### src/rtl/cache_port_arbiter_if.sv
// Bundles the two requester ports and the RAM port A bus driven by cache_port_arbiter.
// slave: the arbiter side; master: requesters plus RAM model.
interface cache_port_arbiter_if #(
    parameter int DATA_WIDTH = 8,
    parameter int ADDR_WIDTH = 14
);
    logic                  i_req0,   i_req1;
    logic                  i_write0, i_write1;
    logic [ADDR_WIDTH-1:0] i_addr0,  i_addr1;
    logic [DATA_WIDTH-1:0] i_data0,  i_data1;
    logic [DATA_WIDTH-1:0] o_data0,  o_data1;
    logic                  o_ack0,   o_ack1;
    logic [ADDR_WIDTH-1:0] o_ram_addr;
    logic [DATA_WIDTH-1:0] o_ram_data;
    logic                  o_ram_write;
    logic                  o_ram_request;
    logic [DATA_WIDTH-1:0] i_ram_q;

    modport slave (
        input  i_req0, i_req1, i_write0, i_write1, i_addr0, i_addr1, i_data0, i_data1, i_ram_q,
        output o_data0, o_data1, o_ack0, o_ack1,
        output o_ram_addr, o_ram_data, o_ram_write, o_ram_request
    );

    modport master (
        output i_req0, i_req1, i_write0, i_write1, i_addr0, i_addr1, i_data0, i_data1, i_ram_q,
        input  o_data0, o_data1, o_ack0, o_ack1,
        input  o_ram_addr, o_ram_data, o_ram_write, o_ram_request
    );
endinterface

### src/rtl/cache_port_arbiter.sv
// Round-robin sequencer sharing RAM port A between CPU (req0) and refill (req1).
// Optional perf counters enabled by defining CACHE_ARB_PERF_EN.

// Per-requester return path: registered ack pulse and held read data.
module cache_port_arbiter_lane #(
    parameter int DATA_WIDTH = 8
) (
    input  logic                  i_clk,
    input  logic                  i_rst_n,
    input  logic                  i_fire,
    input  logic                  i_cap,
    input  logic [DATA_WIDTH-1:0] i_q,
    output logic [DATA_WIDTH-1:0] o_data,
    output logic                  o_ack
);
    always_ff @(posedge i_clk or negedge i_rst_n) begin
        if (!i_rst_n) begin
            o_data <= '0;
            o_ack  <= 1'b0;
        end else begin
            o_ack <= i_fire;
            if (i_cap) o_data <= i_q;
        end
    end
endmodule

module cache_port_arbiter #(
    parameter int DATA_WIDTH = 8,
    parameter int ADDR_WIDTH = 14,
    parameter int RD_LATENCY = 2
) (
    input  logic        i_clk,
    input  logic        i_rst_n,
`ifdef CACHE_ARB_PERF_EN
    output logic [15:0] o_grants0,
    output logic [15:0] o_grants1,
    output logic [15:0] o_conflicts,
`endif
    cache_port_arbiter_if.slave bus
);
    localparam int NUM_REQ = 2;
    // WAIT spans RD_LATENCY-1 cycles, so the counter starts one below that.
    localparam logic [2:0] WAIT_INIT = (RD_LATENCY >= 2) ? 3'(RD_LATENCY - 2) : 3'd0;

    typedef enum logic [1:0] {IDLE, ISSUE, WAIT, CAPTURE} state_t;

    logic [NUM_REQ-1:0]                 req, wr, fire, cap;
    logic [NUM_REQ-1:0][ADDR_WIDTH-1:0] addr;
    logic [NUM_REQ-1:0][DATA_WIDTH-1:0] wdata, rdata;
    logic [NUM_REQ-1:0]                 ack;

    state_t                state;
    logic                  gnt_id, rr_ptr, win;
    logic [2:0]            wait_cnt;
    logic [ADDR_WIDTH-1:0] ram_addr;
    logic [DATA_WIDTH-1:0] ram_data;
    logic                  ram_write, ram_request;

    assign req   = {bus.i_req1,   bus.i_req0};
    assign wr    = {bus.i_write1, bus.i_write0};
    assign addr  = {bus.i_addr1,  bus.i_addr0};
    assign wdata = {bus.i_data1,  bus.i_data0};

    assign bus.o_data0       = rdata[0];
    assign bus.o_data1       = rdata[1];
    assign bus.o_ack0        = ack[0];
    assign bus.o_ack1        = ack[1];
    assign bus.o_ram_addr    = ram_addr;
    assign bus.o_ram_data    = ram_data;
    assign bus.o_ram_write   = ram_write;
    assign bus.o_ram_request = ram_request;

    // rr_ptr names the requester that wins a tie; a lone requester always wins.
    always_comb begin
        win = req[1];
        if (&req) win = rr_ptr;
    end

    always_ff @(posedge i_clk or negedge i_rst_n) begin
        if (!i_rst_n) begin
            state       <= IDLE;
            gnt_id      <= 1'b0;
            rr_ptr      <= 1'b0;
            wait_cnt    <= '0;
            ram_addr    <= '0;
            ram_data    <= '0;
            ram_write   <= 1'b0;
            ram_request <= 1'b0;
        end else begin
            ram_request <= 1'b0;
            case (state)
                IDLE: begin
                    if (|req) begin
                        gnt_id      <= win;
                        rr_ptr      <= ~win;
                        ram_addr    <= addr[win];
                        ram_data    <= wdata[win];
                        ram_write   <= wr[win];
                        ram_request <= 1'b1;
                        state       <= ISSUE;
                    end
                end
                ISSUE: begin
                    if (ram_write) begin
                        state <= IDLE;
                    end else if (RD_LATENCY == 1) begin
                        state <= CAPTURE;
                    end else begin
                        wait_cnt <= WAIT_INIT;
                        state    <= WAIT;
                    end
                end
                WAIT: begin
                    if (wait_cnt == 3'd0) state <= CAPTURE;
                    else                  wait_cnt <= wait_cnt - 3'd1;
                end
                CAPTURE: state <= IDLE;
                default: state <= IDLE;
            endcase
        end
    end

    for (genvar g = 0; g < NUM_REQ; g++) begin : g_lane
        assign cap[g]  = (gnt_id == 1'(g)) && (state == CAPTURE);
        assign fire[g] = cap[g] || ((gnt_id == 1'(g)) && (state == ISSUE) && ram_write);

        cache_port_arbiter_lane #(.DATA_WIDTH(DATA_WIDTH)) u_lane (
            .i_clk   (i_clk),
            .i_rst_n (i_rst_n),
            .i_fire  (fire[g]),
            .i_cap   (cap[g]),
            .i_q     (bus.i_ram_q),
            .o_data  (rdata[g]),
            .o_ack   (ack[g])
        );
    end

`ifdef CACHE_ARB_PERF_EN
    logic [NUM_REQ-1:0][15:0] grants;
    logic [15:0]              conflicts;

    assign o_grants0   = grants[0];
    assign o_grants1   = grants[1];
    assign o_conflicts = conflicts;

    always_ff @(posedge i_clk or negedge i_rst_n) begin
        if (!i_rst_n) begin
            grants    <= '0;
            conflicts <= '0;
        end else if (state == IDLE) begin
            if ((|req) && (grants[win] != 16'hFFFF)) grants[win] <= grants[win] + 16'd1;
            if ((&req) && (conflicts != 16'hFFFF))   conflicts   <= conflicts + 16'd1;
        end
    end
`endif

endmodule

### src/flat_wrapper.sv
// flat-port wrapper written by rule: the top's interface ports become plain ports
module cache_port_arbiter_flat 
#(
    parameter int DATA_WIDTH = 8,
    parameter int ADDR_WIDTH = 14,
    parameter int RD_LATENCY = 2
)
  (i_clk, i_rst_n, bus_i_req0, bus_i_req1, bus_i_write0, bus_i_write1, bus_i_addr0, bus_i_addr1, bus_i_data0, bus_i_data1, bus_i_ram_q, bus_o_data0, bus_o_data1, bus_o_ack0, bus_o_ack1, bus_o_ram_addr, bus_o_ram_data, bus_o_ram_write, bus_o_ram_request);
  cache_port_arbiter_if #(.DATA_WIDTH(DATA_WIDTH), .ADDR_WIDTH(ADDR_WIDTH)) bus_i ();
  input  logic i_clk;
  input  logic i_rst_n;
  input wire logic [$bits(bus_i.i_req0)-1:0] bus_i_req0;
  input wire logic [$bits(bus_i.i_req1)-1:0] bus_i_req1;
  input wire logic [$bits(bus_i.i_write0)-1:0] bus_i_write0;
  input wire logic [$bits(bus_i.i_write1)-1:0] bus_i_write1;
  input wire logic [$bits(bus_i.i_addr0)-1:0] bus_i_addr0;
  input wire logic [$bits(bus_i.i_addr1)-1:0] bus_i_addr1;
  input wire logic [$bits(bus_i.i_data0)-1:0] bus_i_data0;
  input wire logic [$bits(bus_i.i_data1)-1:0] bus_i_data1;
  input wire logic [$bits(bus_i.i_ram_q)-1:0] bus_i_ram_q;
  output wire logic [$bits(bus_i.o_data0)-1:0] bus_o_data0;
  output wire logic [$bits(bus_i.o_data1)-1:0] bus_o_data1;
  output wire logic [$bits(bus_i.o_ack0)-1:0] bus_o_ack0;
  output wire logic [$bits(bus_i.o_ack1)-1:0] bus_o_ack1;
  output wire logic [$bits(bus_i.o_ram_addr)-1:0] bus_o_ram_addr;
  output wire logic [$bits(bus_i.o_ram_data)-1:0] bus_o_ram_data;
  output wire logic [$bits(bus_i.o_ram_write)-1:0] bus_o_ram_write;
  output wire logic [$bits(bus_i.o_ram_request)-1:0] bus_o_ram_request;
  assign bus_i.i_req0 = bus_i_req0;
  assign bus_i.i_req1 = bus_i_req1;
  assign bus_i.i_write0 = bus_i_write0;
  assign bus_i.i_write1 = bus_i_write1;
  assign bus_i.i_addr0 = bus_i_addr0;
  assign bus_i.i_addr1 = bus_i_addr1;
  assign bus_i.i_data0 = bus_i_data0;
  assign bus_i.i_data1 = bus_i_data1;
  assign bus_i.i_ram_q = bus_i_ram_q;
  assign bus_o_data0 = bus_i.o_data0;
  assign bus_o_data1 = bus_i.o_data1;
  assign bus_o_ack0 = bus_i.o_ack0;
  assign bus_o_ack1 = bus_i.o_ack1;
  assign bus_o_ram_addr = bus_i.o_ram_addr;
  assign bus_o_ram_data = bus_i.o_ram_data;
  assign bus_o_ram_write = bus_i.o_ram_write;
  assign bus_o_ram_request = bus_i.o_ram_request;
  cache_port_arbiter #(.DATA_WIDTH(DATA_WIDTH), .ADDR_WIDTH(ADDR_WIDTH), .RD_LATENCY(RD_LATENCY)) u_core (.i_clk(i_clk), .i_rst_n(i_rst_n), .bus(bus_i));
endmodule
### config.mk
export PLATFORM = ihp-sg13g2
export DESIGN_NAME = cache_port_arbiter_flat
export DESIGN_NICKNAME = d
export VERILOG_FILES = /design/src/rtl/cache_port_arbiter_if.sv /design/src/rtl/cache_port_arbiter.sv /design/src/flat_wrapper.sv
export SDC_FILE = /design/constraint.sdc
export NUM_CORES = 1
export LEC_CHECK = 0
export BUFFER_PORTS_ARGS = -buffer_cell sg13g2_buf_1
export CORE_MARGIN = 25
export CORE_UTILIZATION = 50
export CTS_CLUSTER_DIAMETER = 30
export DETAILED_ROUTE_END_ITERATION = 8
export GPL_ROUTABILITY_DRIVEN = 0
export PLACE_DENSITY = 0.82
export RECOVER_POWER = 25
export SETUP_SLACK_MARGIN = 0.02
export SYNTH_ARGS = -nofsm -noshare
export SYNTH_HDL_FRONTEND = slang
export SYNTH_SLANG_ARGS = --single-unit
### constraint.sdc
create_clock -name i_clk -period 1.4 [get_ports i_clk]
set_input_delay 0.14 -clock i_clk [delete_from_list [all_inputs] [get_ports i_clk]]
set_output_delay 0.14 -clock i_clk [all_outputs]
set_load 0.01 [all_outputs]
==> results of run 1 <==
==> routing by layer <==
layer | track usage, % | vias up | part of all wire [%]
Metal5 | 0 | - | 0
Metal4 | 0 | 0 | 2.7
Metal1 | - | 1116 | -
Metal2 | 16.6 | 977 | 47
Metal3 | 12.0 | 61 | 50
==> registers in the layout, indices dropped and copies added, names as in the netlist <==
register,cells
u_core.bus.o_ram_request,1
u_core.bus.o_ram_write,1
u_core.g_lane.u_lane.o_ack,2
u_core.bus.o_ram_addr,14
u_core.state,2
u_core.gnt_id,1
u_core.g_lane.u_lane.o_data,16
u_core.bus.o_ram_data,8
u_core.wait_cnt,3
u_core.rr_ptr,1
==> worst max-delay path: stages (launching register included) <==
cell and delay, ns:
dfrbpq_1 0.23, buf_1 0.19, inv_4 0.05, nor3_2 0.29, mux2_1 0.23
==> cell families (layout without fill, tap and decap cells) <==
group                  after synthesis  count (layout)
flip-flops                          49              49
multiplexers                        16              16
AO/OA/AOI/OAI                       33              33
buffers and inverters               29             160
AND/OR/NAND/NOR                     91              91
==> per-stage QoR <==
step,hold slack (ns),utilization [%],cells
6_report,0.0847,65.1,349
5_1_grt,0.0724,65.1,349
4_1_cts,0.0740,65.1,349
3_5_place_dp,0.292,63.0,333
3_3_place_gp,0.295,63.0,333
2_1_floorplan,0.237,-,218
==> final cells by class <==
cell class	count	share of cell area (%)
clock inverters	7	0.739
inverters	6	0.844
clock buffers	9	2.53
repair buffers	138	19.7
flip-flops and latches	49	46.5
multi-input cells	140	29.6
==> worst max path at each step <==
stage	to	slack [ns]	cells after the start
after detailed placement	u_core.g_lane[0].u_lane.o_data[3]	0.30	4
final	u_core.g_lane[0].u_lane.o_data[3]	0.28	4
after global placement	u_core.g_lane[0].u_lane.o_data[3]	0.32	4
after global routing	u_core.g_lane[0].u_lane.o_data[3]	0.21	4
after CTS	u_core.g_lane[0].u_lane.o_data[3]	0.28	4
after floorplan	u_core.g_lane[0].u_lane.o_data[0]	0.50	4
==> cells in the final DEF, fill, tap and decap left out <==
cell      synthesis  layout
dfrbpq_1         49      49
or2_1             2       2
and4_1            1       1
nand4_1          46      46
nor3_1            1       1
nor2_2            2       2
nor2_1            4       4
inv_1             4      11
nand2_1           1       1
nand2b_2          1       1
inv_4             2       2
nor3_2            1       1
and3_1            1       1
nand2_2           1       1
buf_8             3       1
o21ai_1          31      31
nor2b_1           1       1
buf_1            12     137
mux2_1           16      16
nand3_1          27      27
a21o_1            2       2
or3_1             1       1
buf_4             3       9
nand2b_1          1       1
==> power by group through the flow <==
stage,clock (mW),sequential [mW],combinational [mW]
after floorplan,0,3.09,0.978
after global placement,0,2.99,1.62
after global routing,0.643,3.03,1.84
after CTS,0.584,2.99,1.67
after detailed placement,0,3.01,1.65
final,0.565,2.98,1.64
==> metrics.yaml, run 1 <==
outcome: "complete, no violations"
fin_tns_setup_ns: 0
setup_violations: 0
end_kind: "flip-flop"
vias: 2154
slew_violations: 0
hpwl_um: 8520
cts_tree: "built"
syn_area_mm2: 0.00422
intPower_mw: 3.72
wl_metal2_um: 4810
clk_path_buf_depth: 2
fp.dieArea_mm2: 0.0201
r2r_end: "u_core.g_lane[0].u_lane.o_data[3]"
reg2reg_slack_ns: 0.28
tightest_slew_ns: 0.454
grt_pass1_vias: 2198
ys_types: 25
worstSkewPairLatency_ns: 0.23
cts_max_level: 3
io_pins: 100
synth_area_leader_cell: "dfrbpq_1"
ys.flop_type: "dfrbpq_1"
slew_headroom_pct: 81.9
drv_fanout: 0
hold_depth: 3
fin_area_mm2: 0.00516
syn_area_per_cell_um2: 19.4
hp-start: "bus_i_addr0[7]"
p_seq_share_pct: 57.5
register_area_mm2: 0.00240
grt_max_degree: 9
grt_usage_pct: 7.03
cellPowerDensity_mw_per_mm2: 1000
hold_end: "u_core.bus.o_ram_addr[7]"
core.rowCount: 23
grt_pass1_wl_um: 15200
yosys-top-cells-area: "dfrbpq_1 57%, nand4_1 12%, mux2_1 6.9%, o21ai_1 6.7%, nand3_1 5.8%"
core_mm2: 0.00793
final_hold_viol_count: 0
cts_made_buffers: 9
wl_metal4_um: 273
overflow: 0
antenna_found_initial: 0
synth_comb_area_leader: "simple AND/OR/NAND/NOR gates"
power_switching_mw: 1.46
netlist_instances: 218
drtPass1Iterations: 4
taps: 0
synthMuxAreaShare_pct: 6.88
required_ns: 1.51
finalWorstSetupSlack_ns: 0.284
yosysMostFrequentCell: "dfrbpq_1"
grt_setup_unrepaired: "false"
wl_per_cell_um: 29.3
antenna_left: 0
routed_wl_um: 10200
syn-num-nets: 276
multi_input_area_mm2: 0.00153
placed_area_mm2: 0.00500
crit_type: "reg2reg"
yosys.area_share.xor_xnor_pct: 0
die_h_um: 142
ys_ff_latch: 49
synth.yosys.seq_area_share_pct: 56.9
cts_sinks: 49
vdd_drop_max_mv: 10.1
p_total_mw: 5.18
critPathLaunchType: "flip-flop"
min_path_type: "in2reg"
period_minus_slack_ns: 1.12
antenna_cells: 0
cts_root_buffer: "buf_4"
drtIter0Drc: 267
crit_fanout: 8
die_w_um: 142
numPortBuffers: 99
initial_core_util_pct: 53.2
wl_metal3_um: 5130
yosysTopAreaCellShare_pct: 56.9
cts_setup_buffers: 0
drc: 0
cap_violations: 0
finClkSkew_ns: 0.00500
cp.arrival_ns: 1.23
yosys-top-cells-count: "49 x dfrbpq_1, 46 x nand4_1, 31 x o21ai_1"
reg2reg_depth: 4
dpl_worst_slack_ns: 0.298
regToRegStartpoint: "u_core.state[1]"
p_leak_nw: 200
viasPerCell: 6.17
fmax_mhz: 896
swShare_pct: 28.2
cts_hold_buf: 0
clkTransAtPathRegs_ns: 0.05
n_fill_cell: 400
yosys.area_share.simple_pct: 22.1
postCtsResizedCells: 0
drive_above_1_share_pct: 4.87
clkPwrFrac_pct: 10.9
min_period_over_period_pct: 79.7
cp-startpoint: "u_core.state[1]"
layout.nets: 402
yosys_warnings: 1
synthToLayoutAreaGrowth_pct: 22.3
power.share.combinational_pct: 31.7
synth_compound_area_share_pct: 7.27
No activity file was read; power rests on OpenSTA's default activity.
==> inputs of run 2 (changes only) <==
==> constraint.sdc (replaced) <==
create_clock -name i_clk -period 1.05 [get_ports i_clk]
set_input_delay 0.105 -clock i_clk [delete_from_list [all_inputs] [get_ports i_clk]]
set_output_delay 0.105 -clock i_clk [all_outputs]
set_load 0.01 [all_outputs]
==> metrics.yaml, run 2 (synthesis gave the netlist of run 1 again) <==
p_leak_nw: 199  # was 200 nW
finalWorstSetupSlack_ns: 0.0943  # was 0.284 ns
cellPowerDensity_mw_per_mm2: 1340  # was 1000 mW/mm²
taps: 0  # unchanged
overflow: 0  # unchanged
final_hold_viol_count: 0  # unchanged
drive_above_1_share_pct: 8.29  # was 4.87%
max_flop_register: "u_core.g_lane.u_lane.o_data"  # unchanged
end_kind: "flip-flop"  # unchanged
required_ns: 1.16  # was 1.51 ns
drtPass1Iterations: 4  # unchanged
cts_max_level: 3  # unchanged
cp.arrival_ns: 1.07  # was 1.23 ns
fin_area_mm2: 0.00518  # was 0.00516 mm²
crit_fanout: 8  # unchanged
grt_usage_pct: 6.85  # was 7.03%
wl_metal3_um: 5160  # was 5130 µm
critPathLaunchType: "flip-flop"  # unchanged
grt_setup_unrepaired: "true"  # was false
antenna_left: 0  # unchanged
largest_reg_flops: 16  # unchanged
numPortBuffers: 99  # unchanged
grt_pass1_wl_um: 14800  # was 15,200 µm
core.rowCount: 23  # unchanged
grt_pass1_vias: 2211  # was 2,198
p_total_mw: 6.93  # was 5.18 mW
placed_area_mm2: 0.00501  # was 0.00500 mm²
antenna_cells: 0  # unchanged
routed_wl_um: 10100  # was 10,200 µm
crit_type: "reg2reg"  # unchanged
dpl_worst_slack_ns: 0.0779  # was 0.298 ns
n_fill_cell: 397  # was 400
clk_path_buf_depth: 2  # unchanged
slew_violations: 0  # unchanged
die_h_um: 142  # unchanged
slew_headroom_pct: 91.2  # was 81.9%
place_inst: 334  # was 333
cts_setup_buffers: 0  # unchanged
tightest_slew_ns: 0.222  # was 0.454 ns
cts_tree: "built"  # unchanged
cts_made_buffers: 9  # unchanged
finClkSkew_ns: 0.00225  # was 0.00500 ns
finalNonFillerCells: 350  # was 349
clkTransAtPathRegs_ns: 0.05  # about the same
layout_common_cells: "126 x buf_1, 49 x dfrbpq_1, 46 x nand4_1"  # was 137 x buf_1, 49 x dfrbpq_1, 46 x nand4_1
vias: 2152  # was 2,154
wl_per_cell_um: 28.8  # was 29.3 µm
wl_metal4_um: 507  # was 273 µm
outcome: "complete, no violations"  # unchanged
min_period_over_period_pct: 91.0  # was 79.7%
mostFrequentLayoutCell: "buf_1"  # unchanged
antenna_found_initial: 0  # unchanged
cts_root_buffer: "buf_4"  # unchanged
wl_metal2_um: 4400  # was 4810 µm
core_mm2: 0.00793  # unchanged
multi_input_area_mm2: 0.00153  # unchanged
period_minus_slack_ns: 0.956  # was 1.12 ns
fmax_mhz: 1050  # was 896 MHz
hpwl_um: 8380  # was 8520 µm
worstSkewPairLatency_ns: 0.23  # about the same
register_area_mm2: 0.00240  # unchanged
cap_violations: 0  # unchanged
layout.nets: 403  # was 402
min_path_type: "in2reg"  # unchanged
setup_violations: 0  # unchanged
fin_util_pct: 65.3  # was 65.1%
drtIter0Drc: 200  # was 267
initial_core_util_pct: 53.2  # unchanged
hold_ws_ns: 0.0550  # was 0.0847 ns
cts_hold_buf: 0  # unchanged
drv_fanout: 0  # unchanged
die_w_um: 142  # unchanged
grt_max_degree: 9  # unchanged
io_pins: 100  # unchanged
synthToLayoutAreaGrowth_pct: 22.8  # was 22.3%
fp.dieArea_mm2: 0.0201  # unchanged
postCtsResizedCells: 0  # unchanged
drc: 0  # unchanged
viasPerCell: 6.15  # was 6.17
cts_sinks: 49  # unchanged
fin_tns_setup_ns: 0  # unchanged
vdd_drop_max_mv: 9.89  # was 10.1 mV
-- run 2: layout make-up --
| cell class | instances | area share [%] |
|---|---|---|
| Clock buffer | 9 | 2.52 |
| Sequential cell | 49 | 46.4 |
| Inverter | 6 | 0.841 |
| Timing Repair Buffer | 139 | 20.0 |
| Multi-Input combinational cell | 140 | 29.5 |
| Clock inverter | 7 | 0.736 |
-- run 2: worst max-delay path, cell delays in order (launching register included) --
cell,delay [ns]
dfrbpq_1,0.24
nor2_2,0.13
buf_4,0.14
buf_2,0.12
nand4_1,0.14
nand3_1,0.06
-- run 2: power by group --
part           switching [mW]  total [mW]  internal, mW
clock network           0.407       0.743         0.336
registers               0.296        3.99          3.69
logic                    1.25        2.20         0.950
-- run 2: routing by layer --
metal | part of all wire (%) | GRT usage [%]
Metal3 | 51 | 12.1
Metal4 | 5.0 | 0.0465
Metal5 | 0 | 0
Metal2 | 44 | 15.6
-- run 2: worst paths after layout --
kind | slack [ns] | depth (start not counted) | startpoint | to
setup / recovery | 0.09 | 5 | u_core.state[0] | u_core.bus.o_ram_addr[7]
hold / removal | 0.06 | 3 | bus_i_addr0[9] | u_core.bus.o_ram_addr[9]
setup reg to reg | 0.09 | 5 | u_core.state[0] | u_core.bus.o_ram_addr[7]
hold reg to reg | 0.30 | 1 | u_core.gnt_id | u_core.g_lane[0].u_lane.o_ack
max in group asynchronous | 0.47 | 3 | i_rst_n | u_core.bus.o_ram_data[2]
min in group asynchronous | 0.25 | 2 | i_rst_n | u_core.g_lane[1].u_lane.o_data[5]
